`config.mk`:
```
export PLATFORM = asap7
export DESIGN_NAME = riscv_v_twos_comp_sel
export DESIGN_NICKNAME = d
export VERILOG_FILES = /design/src/rtl/riscv_v_twos_comp_sel.sv
export SDC_FILE = /design/constraint.sdc
export NUM_CORES = 1
export LEC_CHECK = 0
export BUFFER_PORTS_ARGS = -buffer_cell BUFx2_ASAP7_75t_R
export CAP_MARGIN = 10
export CORE_MARGIN = 3
export CORE_UTILIZATION = 61
export CORNER = TC
export CTS_BUF_LIST = BUFx2_ASAP7_75t_R
export DETAILED_ROUTE_END_ITERATION = 6
export PLACE_DENSITY = 0.95
export SYNTH_ARGS = -nofsm -noshare
export SYNTH_HDL_FRONTEND = slang
export SYNTH_SLANG_ARGS = --single-unit
```
`constraint.sdc`:
```
# times in ps, capacitances in fF
create_clock -name clk -period 1970 [get_ports clk]
set_input_delay 98.5 -clock clk [delete_from_list [all_inputs] [get_ports clk]]
set_output_delay 98.5 -clock clk [all_outputs]
set_load 5 [all_outputs]
```
`src/rtl/riscv_v_twos_comp_sel.sv`:
```
// Registered, lane-selectable two's-complement unit: blocks are grouped into elements by
// osize_vector/merge and each element is negated on request. Optional RISCV_V_TWOS_COMP_OVF_EN adds out_ovf.
module riscv_v_twos_comp_sel #(
  parameter int DATA_WIDTH  = 128,
  parameter int BLOCK_WIDTH = 8,
  parameter int NUM_OSIZES  = 4
) (
  input  logic                                clk,
  input  logic                                rst,
  input  logic                                in_valid,
  input  logic [DATA_WIDTH-1:0]               in,
  input  logic [DATA_WIDTH/BLOCK_WIDTH-1:0]   complement,
  input  logic [NUM_OSIZES-1:0]               osize_vector,
  input  logic [DATA_WIDTH/BLOCK_WIDTH-2:0]   merge,
  output logic                                out_valid,
  output logic [DATA_WIDTH-1:0]               out
`ifdef RISCV_V_TWOS_COMP_OVF_EN
  ,
  output logic [DATA_WIDTH/BLOCK_WIDTH-1:0]   out_ovf
`endif
);

  localparam int NUM_BLOCKS = DATA_WIDTH / BLOCK_WIDTH;

  // Interface: in_valid qualifies in/complement/osize_vector/merge on a rising edge; out_valid
  // marks out one cycle later. There is no ready: every valid input is accepted.

  int                    k;
  logic [NUM_BLOCKS-2:0] brk;
  logic [NUM_BLOCKS-1:0] first_blk;
  logic [NUM_BLOCKS-1:0] last_blk;

  // Lowest set osize bit wins; all-zero falls back to single-block elements.
  always_comb begin
    k = 0;
    for (int s = NUM_OSIZES - 1; s >= 0; s--) begin
      if (osize_vector[s]) k = s;
    end
    brk = '0;
    for (int i = 0; i < NUM_BLOCKS - 1; i++) begin
      brk[i] = (((i + 1) & ((1 << k) - 1)) == 0) && !merge[i];
    end
  end

  assign first_blk = {brk, 1'b1};
  assign last_blk  = {1'b1, brk};

  logic [DATA_WIDTH-1:0]  result;
  logic                   neg;
  logic                   carry;
  logic [BLOCK_WIDTH-1:0] blk;
  logic [BLOCK_WIDTH-1:0] opnd;
  logic [BLOCK_WIDTH:0]   sum;
`ifdef RISCV_V_TWOS_COMP_OVF_EN
  localparam int IDXW = (NUM_BLOCKS > 1) ? $clog2(NUM_BLOCKS) : 1;
  localparam logic [BLOCK_WIDTH-1:0] MOST_NEG = {1'b1, {(BLOCK_WIDTH-1){1'b0}}};
  logic [NUM_BLOCKS-1:0]  ovf;
  logic [IDXW-1:0]        start;
  logic                   low_zero;
`endif

  // The +1 is injected at each element's first block and the carry is cut at element ends.
  always_comb begin
    result = '0;
    neg    = 1'b0;
    carry  = 1'b0;
    blk    = '0;
    opnd   = '0;
    sum    = '0;
`ifdef RISCV_V_TWOS_COMP_OVF_EN
    ovf      = '0;
    start    = '0;
    low_zero = 1'b1;
`endif
    for (int i = 0; i < NUM_BLOCKS; i++) begin
      if (first_blk[i]) begin
        neg   = complement[i];
        carry = complement[i];
`ifdef RISCV_V_TWOS_COMP_OVF_EN
        start    = IDXW'(i);
        low_zero = 1'b1;
`endif
      end
      blk   = in[i*BLOCK_WIDTH +: BLOCK_WIDTH];
      opnd  = neg ? ~blk : blk;
      sum   = {1'b0, opnd} + {{BLOCK_WIDTH{1'b0}}, carry};
      result[i*BLOCK_WIDTH +: BLOCK_WIDTH] = sum[BLOCK_WIDTH-1:0];
      carry = sum[BLOCK_WIDTH];
`ifdef RISCV_V_TWOS_COMP_OVF_EN
      // Most-negative element: top block is 100..0 and every lower block is zero.
      if (last_blk[i] && neg && low_zero && (blk == MOST_NEG)) ovf[start] = 1'b1;
      low_zero = low_zero && (blk == '0);
`endif
    end
  end

  always_ff @(posedge clk) begin
    if (rst) begin
      out_valid <= 1'b0;
      out       <= '0;
`ifdef RISCV_V_TWOS_COMP_OVF_EN
      out_ovf   <= '0;
`endif
    end else begin
      out_valid <= in_valid;
      if (in_valid) begin
        out     <= result;
`ifdef RISCV_V_TWOS_COMP_OVF_EN
        out_ovf <= ovf;
`endif
      end
    end
  end

endmodule

```
==> results of run 1 <==
## cell usage after synthesis (6+ instances only)
master / count
INVx1: 196
DFFHQNx1: 129
XNOR2x2: 128
NAND2x1: 120
OA211x2: 114
AO21x1: 81
OA21x2: 70
NOR2x1: 54
BUFx2: 48
XOR2x2: 47
AND3x1: 34
OR3x1: 32
AND2x2: 30
AOI21x1: 30
AND4x1: 23
OR2x2: 22
OR4x1: 11
OAI21x1: 10
AND5x1: 8
XNOR2x1: 7
AOI211x1: 6
BUFx3: 6
## critical path: stages
cell	delay [ps]
BUFx2	24
OR3x1	51
AOI211x1	35
OA31x2	52
AOI221x1	78
XNOR2x1	49
OA211x2	45
AND5x1	24
OA21x2	20
OA211x2	38
OA211x2	36
OA211x2	37
OA211x2	36
OA211x2	41
OA211x2	41
OA211x2	44
OA211x2	45
OA211x2	38
AO21x1	21
AO221x2	32
## power by group through the flow
stage / registers (uW) / logic, uW / clock network [uW]
floorplan: 93.7 / 87.4 / 0
CTS: 90.9 / 110 / 48.4
detailed placement: 94.3 / 110 / 0
global placement: 94.1 / 108 / 0
global route: 91.3 / 114 / 51.0
finish: 90.9 / 110 / 47.9
## logic make-up (layout without fill, tap and decap cells)
| group | after synthesis | after routing | share of synthesized area [%] |
|---|---|---|---|
| AO/OA/AOI/OAI | 335 | 335 | 25.1 |
| AND/OR/NAND/NOR | 346 | 346 | 21.2 |
| flip-flops | 129 | 129 | 25.2 |
| XOR/XNOR | 182 | 182 | 19.6 |
| buffers and inverters | 254 | 525 | 8.83 |
## layout make-up
cell class | instances | area (um2)
timing repair buffer | 297 | 21.8
tap | 114 | 3.32
multi-input combinational | 863 | 98.4
inverter | 196 | 8.63
fill | 1144 | 67.6
clock buffer | 17 | 1.24
clock inverter | 15 | 1.59
sequential | 129 | 37.6
## sequential cells by signal, summed over array words and instances, names as in the netlist
register   flops
out          128
out_valid      1
## how the worst max path moves through the flow
| stage | end | cells after the start |
|---|---|---|
| 6_report | out[125] | 20 |
| 5_1_grt | out[125] | 20 |
| 4_1_cts | out[125] | 20 |
| 3_5_place_dp | out[124] | 20 |
| 3_3_place_gp | out[124] | 20 |
| 2_1_floorplan | out[124] | 22 |
## per-layer routing
| metal | share of wire, % | GRT usage, % |
|---|---|---|
| M4 | 17 | 6.72 |
| M3 | 42 | 18.4 |
| M2 | 30 | 18.6 |
| M5 | 10 | 5.91 |
| M7 | 0 | 0 |
| M6 | 0 | 0 |
## per-stage QoR
stage	total power (uW)	hold slack, ps	utilization (%)	area [um2]	worst slack, ps
finish	248	38.4	71.9	173	1152
global route	256	27.9	71.9	173	1140
CTS	249	35.0	71.9	173	1164
detailed placement	204	66.6	70.7	170	1077
global placement	202	66.1	70.7	170	1089
floorplan	181	64.4	-	149	1177
==> impl_metrics.env, run 1 <==
export IMPL_yosys_top_cells_area="DFFHQNx1, XNOR2x2, OA211x2, NAND2x1, INVx1"
export IMPL_avgSynthCellArea_um2=0.120
export IMPL_yosysSeqAreaShare_pct=25.2
export IMPL_drc=0
export IMPL_synth_warning_count=1
export IMPL_rsz0062_at_grt="no"
export IMPL_status="completed"
export IMPL_htreeDepth=4
export IMPL_rows=57
export IMPL_numPlacedInstances=1599
export IMPL_slew_headroom_pct=5.75
export IMPL_routedLengthm2_mm=1.22
export IMPL_post_route_period_util_pct=41.5
export IMPL_drive_above_1_share_pct=50.1
export IMPL_hold_viol=0
export IMPL_fp_dieH_um=21.6
export IMPL_setup_viol=0
export IMPL_swShare_pct=37.9
export IMPL_wirelength_mm=4.03
export IMPL_yosys_area_top_type="DFFHQNx1"
export IMPL_gp_congestion=0.580
export IMPL_clk_latency_ps=83
export IMPL_syn_cell_area_um2=149
export IMPL_drtPass1Iterations=4
export IMPL_cts_tree="built"
export IMPL_post_drt_wl_per_cell_um=2.47
export IMPL_hold_path_class="in2reg"
export IMPL_timing_fmax_mhz=1220
export IMPL_pwr_share_seq_pct=36.6
export IMPL_cp_end_kind="flop"
export IMPL_holdPathStages=3
export IMPL_slew_viol_final=0
export IMPL_synth_distinct_cells=39
export IMPL_grt_pass1_wl_mm=5.92
export IMPL_die_w_um=21.6
export IMPL_hold_path_startpoint="in[106]"
export IMPL_netlist_instances=1246
export IMPL_dp_hpwl_mm=3.33
export IMPL_synthFlopType="DFFHQNx1"
export IMPL_crit_fanout=11
export IMPL_pwr_share_clk_pct=19.3
export IMPL_crit_type="in2reg"
export IMPL_vdd_drop_max_mv=0.547
export IMPL_rr_endpoint="out[88]"
export IMPL_crit_start="osize_vector[3]"
export IMPL_layout_commonest_cell="BUFx2"
export IMPL_cts_setup_buffers=0
export IMPL_reg2reg_slack_ps=1835
export IMPL_wl_m3_mm=1.71
export IMPL_coreArea_um2=240
export IMPL_groute_usage_overall_pct=10.0
export IMPL_diodes=0
export IMPL_drv_cap=0
export IMPL_cts_sinks=129
export IMPL_r2r_start="out[88]"
export IMPL_cts_root_buf="BUFx2"
export IMPL_overflow=0
export IMPL_fin_setup_tns_ps=0
export IMPL_start_util_pct=62.1
export IMPL_grt_max_degree=103
export IMPL_path_clk_slew_ps=47
export IMPL_port_buffers=294
export IMPL_post_cts_resized=0
export IMPL_r2r_cells=3
export IMPL_p_int_uw=154
export IMPL_worstMarginPinSlew_ps=302
export IMPL_hold_path_endpoint="out[106]"
export IMPL_ys_ff_latch=129
export IMPL_critPathRequiredTime_ps=2046
export IMPL_vias=11978
export IMPL_crit_path_start_kind="input pin"
export IMPL_via_per_inst=7.34
export IMPL_yosys_area_top_type_share_pct=25.2
export IMPL_grt_pass1_vias=11113
export IMPL_async_flop_share_pct=0
export IMPL_wl_m4_um=695
export IMPL_area_delta_synth_final_pct=15.7
export IMPL_cts_hold_buf=0
export IMPL_skew_ps=0
export IMPL_die_area_um2=468
export IMPL_p_leak_uw=0.139
export IMPL_power_density_mw_per_mm2=1440
export IMPL_syn_nets=1412
export IMPL_final_cells=1631
export IMPL_first_iter_violations=314
export IMPL_boundaryPins=295
export IMPL_arrival_ps=894
export IMPL_numCtsBuffers=17
export IMPL_clockBufferDepth=2
export IMPL_period_minus_slack_ps=818
export IMPL_power_switching_uw=94.1
export IMPL_layout_common_cells="BUFx2, INVx1, DFFHQNx1, XNOR2x2, NAND2x1"
export IMPL_ant_nets=0
export IMPL_fin_nets=1670
export IMPL_combPwrFrac_pct=44.1
No activity file was read; power rests on OpenSTA's default activity.
==> run 2: changes to the inputs <==
Settings changed: CORE_UTILIZATION 61 to 51, PLACE_DENSITY 0.95 to 0.91.
Clock period 1970 ps to 710 ps, I/O delays scaled along.
==> run 2 against run 1 <==
First-iteration DRC count decreased by 8.3%. Core utilization decreased by 5.7 points. Total power increased to 2.9 times the previous value. Critical path depth increased by 2. Sequential cell count unchanged. Critical path type unchanged. Combinational power increased to 3.1 times the previous value. Sequential power increased to 2.8 times the previous value. Largest cell class unchanged.
==> impl_metrics.env, run 2 (synthesized netlist as in run 1, its figures left out) <==
export IMPL_rr_endpoint="out[124]"
export IMPL_p_leak_uw=0.159
export IMPL_status="completed"
export IMPL_ant_nets=0
export IMPL_rows=62
export IMPL_cts_hold_buf=79
export IMPL_numCtsBuffers=17
export IMPL_area_delta_synth_final_pct=26.5
export IMPL_vias=12950
export IMPL_grt_pass1_vias=12249
export IMPL_crit_path_start_kind="input pin"
export IMPL_p_int_uw=454
export IMPL_hold_viol=0
export IMPL_post_cts_resized=0
export IMPL_cts_root_buf="BUFx2"
export IMPL_wl_m4_um=674
export IMPL_reg2reg_slack_ps=558
export IMPL_skew_ps=0
export IMPL_arrival_ps=735
export IMPL_power_density_mw_per_mm2=3810
export IMPL_post_drt_wl_per_cell_um=2.41
export IMPL_cp_end_kind="flop"
export IMPL_vdd_drop_max_mv=1.63
export IMPL_top_register="out"
export IMPL_grt_pass1_wl_mm=6.52
export IMPL_drive_above_1_share_pct=55.8
export IMPL_fin_nets=1868
export IMPL_r2r_cells=4
export IMPL_combPwrFrac_pct=47.6
export IMPL_drv_cap=0
export IMPL_cts_setup_buffers=0
export IMPL_worstMarginPinSlew_ps=207
export IMPL_timing_fmax_mhz=1500
export IMPL_first_iter_violations=288
export IMPL_wirelength_mm=4.42
export IMPL_cpMostUsedCell="OA211x2"
export IMPL_hold_path_endpoint="out[50]"
export IMPL_power_uw=720
export IMPL_coreArea_um2=286
export IMPL_cpPeakStageDelay_ps=56
export IMPL_hold_path_startpoint="in_valid"
export IMPL_drc=0
export IMPL_die_area_um2=534
export IMPL_routedLengthm2_mm=1.39
export IMPL_die_w_um=23.1
export IMPL_period_minus_slack_ps=665
export IMPL_cts_sinks=129
export IMPL_crit_slowest_cell="OR5x1"
export IMPL_path_clk_slew_ps=42
export IMPL_pwr_share_seq_pct=35.1
export IMPL_setup_viol=0
export IMPL_slew_viol_final=0
export IMPL_crit_type="in2reg"
export IMPL_clk_latency_ps=88
export IMPL_hold_path_class="in2reg"
export IMPL_holdPathStages=2
export IMPL_holdWs_ps=5.29
export IMPL_top_regs="out (128), out_valid (1)"
export IMPL_dp_hpwl_mm=3.51
export IMPL_layout_common_cells="BUFx2, INVx1, DFFHQNx1, XNOR2x2, NAND2x1"
export IMPL_crit_fanout=6
export IMPL_fin_setup_tns_ps=0
export IMPL_r2r_start="out[124]"
export IMPL_rsz0062_at_grt="no"
export IMPL_diodes=0
export IMPL_cts_tree="built"
export IMPL_gp_congestion=0.584
export IMPL_layout_commonest_cell="BUFx2"
export IMPL_crit_chain="BUFx2 -> BUFx2 -> OR4x1 -> OR5x1 -> OR5x1 -> AO22x1 -> AOI211x1 -> AND5x1 -> OA21x2 -> OA21x2 -> OA211x2 -> OA211x2 -> OA211x2 -> OA211x2 -> OA211x2 -> OA211x2 -> OA211x2 -> OA211x2 -> OA21x2 -> OR4x1 -> AND4x2 -> BUFx2"
export IMPL_htreeDepth=4
export IMPL_critPathRequiredTime_ps=780
export IMPL_worst_path_buf_inv=3
export IMPL_clockBufferDepth=2
export IMPL_port_buffers=294
export IMPL_start_util_pct=52.2
export IMPL_pwr_share_clk_pct=17.3
export IMPL_utilization_pct=66.1
export IMPL_wl_m3_mm=1.91
export IMPL_path_delay_family="compound AO/OA/AOI/OAI gates"
export IMPL_power_switching_uw=266
export IMPL_grt_max_degree=63
export IMPL_swShare_pct=36.9
export IMPL_via_per_inst=7.05
export IMPL_overflow=0
export IMPL_groute_usage_overall_pct=9.62
export IMPL_drtPass1Iterations=4
export IMPL_largest_register_ffs=128
export IMPL_boundaryPins=295
export IMPL_slew_headroom_pct=35.4
export IMPL_fp_dieH_um=23.1
export IMPL_post_route_period_util_pct=93.7
## run 2: cell count changes in the layout (fill, tap and decap cells not counted), sizes merged
cell / delta
BUF: +198
CKINVDC: -1
## run 2: layer usage
| layer | vias to the layer above | global-route usage [%] | part of all wire (%) |
|---|---|---|---|
| M1 | 5057 | - | - |
| M7 | - | 0 | 0 |
| M4 | 227 | 5.89 | 15 |
| M5 | 0 | 5.97 | 10 |
| M2 | 6748 | 18.0 | 31 |
| M3 | 918 | 17.7 | 43 |
| M6 | 0 | 0 | 0 |
## run 2: power groups by stage
stage          registers [uW]  clock network [uW]  logic [uW]
2_1_floorplan             260                   0         243
3_3_place_gp              261                   0         327
3_5_place_dp              262                   0         331
4_1_cts                   252                 125         342
5_1_grt                   254                 132         357
6_report                  252                 124         343
## run 2: worst max path at each step
stage / end / slack (ps) / from / cells after the start
6_report: out[124] / 45 / in[2] / 22
3_5_place_dp: out[115] / -19 / osize_vector[3] / 22
5_1_grt: out[124] / 38 / in[2] / 22
2_1_floorplan: out[124] / -13 / merge[0] / 22
4_1_cts: out[124] / 55 / in[2] / 22
3_3_place_gp: out[115] / -10 / osize_vector[3] / 23
## run 2: layout make-up
cell class | count | area [um2]
Tap cell | 124 | 3.62
Timing Repair Buffer | 495 | 38.2
Clock buffer | 17 | 1.24
Inverter | 196 | 8.63
Multi-Input combinational cell | 863 | 98.4
Sequential cell | 129 | 37.6
Fill cell | 1262 | 96.8
Clock inverter | 14 | 1.15
## run 2: per-stage QoR
stage	setup WS [ps]	area (um2)	cells
after global placement	-9.68	180	1720
final	44.8	189	1838
after CTS	54.7	188	1830
after global routing	37.8	189	1838
after floorplan	-13.1	149	1246
after detailed placement	-18.7	180	1720
==> run 3: changes to the inputs <==
Settings changed: CORE_ASPECT_RATIO set to 0.8, PLACE_DENSITY 0.91 to 0.83.
==> run 3 against run 2 <==
Sequential power hardly changed. Sequential cell count stayed put. Sequential share of layout area is 0.17 points higher. Critical path type unchanged. Non-clock buffer count is 14 lower. Worst hold slack better by 4.4 ps. Cell count is 1.5% lower. Core utilization hardly changed. Die area is 0.24% higher. Critical path depth stayed put. Global-route usage is 0.30 points lower. Routed wire length is 2.3% lower. Combinational power is 1% lower.
==> impl_metrics.env, run 3 (synthesized netlist as in run 1, its figures left out) <==
export IMPL_status="completed"
export IMPL_seq_area_um2=37.6
export IMPL_layout_commonest_cell="BUFx2"
export IMPL_arrival_ps=745
export IMPL_crit_chain="BUFx2 -> BUFx2 -> OR4x1 -> OR5x1 -> OR5x1 -> AO22x1 -> AOI211x1 -> AND5x1 -> OA21x2 -> OA21x2 -> OA211x2 -> OA211x2 -> OA211x2 -> OA211x2 -> OA211x2 -> OA211x2 -> OA211x2 -> OA211x2 -> OA21x2 -> OR4x1 -> AND4x2 -> BUFx2"
export IMPL_grt_max_degree=91
export IMPL_boundaryPins=295
export IMPL_drc=0
export IMPL_start_util_pct=52.7
export IMPL_diodes=0
export IMPL_n_fill_cell=1395
export IMPL_rr_endpoint="out[124]"
export IMPL_cp_end_kind="flop"
export IMPL_port_buffers=294
export IMPL_vias=12951
export IMPL_slew_headroom_pct=28.4
export IMPL_clk_latency_ps=84
export IMPL_fin_nets=1854
export IMPL_combPwrFrac_pct=47.4
export IMPL_reg2reg_slack_ps=551
export IMPL_wl_m4_um=685
export IMPL_overflow=0
export IMPL_die_area_um2=535
export IMPL_timing_fmax_mhz=1480
export IMPL_period_minus_slack_ps=677
export IMPL_grt_pass1_vias=11611
export IMPL_drtPass1Iterations=4
export IMPL_hold_path_endpoint="out[38]"
export IMPL_skew_ps=0
export IMPL_place_area_um2=178
export IMPL_p_int_uw=452
export IMPL_largest_register_ffs=128
export IMPL_setup_viol=0
export IMPL_power_uw=714
export IMPL_vdd_drop_max_mv=1.34
export IMPL_wl_m3_mm=1.73
export IMPL_gp_congestion=0.587
export IMPL_clockBufferDepth=2
export IMPL_crit_type="in2reg"
export IMPL_hold_path_class="in2reg"
export IMPL_top_regs="out (128), out_valid (1)"
export IMPL_slew_viol_final=0
export IMPL_crit_slowest_cell="OR5x1"
export IMPL_path_clk_slew_ps=41
export IMPL_first_iter_violations=287
export IMPL_final_cells=1811
export IMPL_fp_dieH_um=21.3
export IMPL_numPlacedInstances=1689
export IMPL_via_per_inst=7.15
export IMPL_cts_root_buf="BUFx2"
export IMPL_cpMostUsedCell="OA211x2"
export IMPL_fin_setup_tns_ps=0
export IMPL_post_drt_wl_per_cell_um=2.38
export IMPL_path_delay_family="compound AO/OA/AOI/OAI gates"
export IMPL_rsz0062_at_grt="no"
export IMPL_cts_sinks=129
export IMPL_critPathRequiredTime_ps=778
export IMPL_cts_setup_buffers=0
export IMPL_dp_hpwl_mm=3.45
export IMPL_pwr_share_clk_pct=17.3
export IMPL_drive_above_1_share_pct=55.5
export IMPL_multi_input_area_um2=98.4
export IMPL_htreeDepth=4
export IMPL_cpPeakStageDelay_ps=55
export IMPL_holdPathStages=4
export IMPL_layout_common_cells="BUFx2, INVx1, DFFHQNx1, XNOR2x2, NAND2x1"
export IMPL_postLayoutCellArea_um2=187
export IMPL_worstMarginPinSlew_ps=229
export IMPL_hold_path_startpoint="in[38]"
export IMPL_area_delta_synth_final_pct=25.5
export IMPL_cts_hold_buf=68
export IMPL_worst_path_buf_inv=3
export IMPL_r2r_cells=4
export IMPL_hold_viol=0
export IMPL_post_cts_resized=0
export IMPL_grt_pass1_wl_mm=6.40
export IMPL_swShare_pct=36.7
export IMPL_r2r_start="out[124]"
export IMPL_power_density_mw_per_mm2=3810
export IMPL_routedLengthm2_mm=1.49
export IMPL_pwr_share_seq_pct=35.3
export IMPL_ant_nets=0
export IMPL_crit_path_start_kind="input pin"
export IMPL_groute_usage_overall_pct=9.32
export IMPL_p_leak_uw=0.157
export IMPL_path_depth=22
export IMPL_post_route_period_util_pct=95.4
export IMPL_rows=55
export IMPL_drv_cap=0
export IMPL_cts_tree="built"
export IMPL_coreArea_um2=283
export IMPL_power_switching_uw=262
export IMPL_numCtsBuffers=17
export IMPL_die_w_um=25.1
export IMPL_wirelength_mm=4.32
export IMPL_top_register="out"
export IMPL_crit_fanout=6
==> run 3: cell count changes in the layout (fill, tap and decap cells not counted), sizes merged <==
cell / before / now
BUF: 512 / 499
==> run 3: layout make-up <==
cell class	instances	share of cell area [%]
inverter	196	4.61
clock inverter	14	0.600
clock buffer	18	0.701
sequential	129	20.1
multi-input combinational	863	52.6
timing repair buffer	481	19.7
tap	110	1.71
==> run 3: worst min-delay path: stages <==
cell and delay, ps:
BUFx2 18, XNOR2x2 26, AO21x1 18, AND2x2 18
==> run 3: per-stage QoR <==
| step | worst slack [ps] | util, % | hold slack, ps |
|---|---|---|---|
| 3_5_place_dp | -24.3 | 63.0 | 66.2 |
| 3_3_place_gp | -17.9 | 63.0 | 66.3 |
| 6_report | 32.9 | 66.1 | 9.66 |
| 5_1_grt | 29.2 | 66.1 | 0.0323 |
| 4_1_cts | 49.3 | 65.6 | 0.00455 |
| 2_1_floorplan | -13.1 | - | 47.9 |
==> run 3: how the worst max path moves through the flow <==
| stage | from | to | slack, ps |
|---|---|---|---|
| 3_3_place_gp | osize_vector[3] | out[125] | -18 |
| 2_1_floorplan | merge[0] | out[124] | -13 |
| 5_1_grt | in[1] | out[124] | 29 |
| 6_report | in[1] | out[124] | 33 |
| 3_5_place_dp | osize_vector[3] | out[125] | -24 |
| 4_1_cts | osize_vector[3] | out[124] | 49 |
==> run 3: routing by layer <==
metal,part of all wire (%),GRT usage (%)
M2,35,19.4
M3,40,15.6
M4,16,6.07
M5,9.4,5.19
M6,0,0
M7,0,0
==> run 3: power groups by stage <==
stage	combinational (uW)	sequential, uW	clock (uW)
detailed placement	327	261	0
floorplan	243	260	0
CTS	336	252	125
global route	352	253	132
global placement	324	261	0
finish	338	252	124
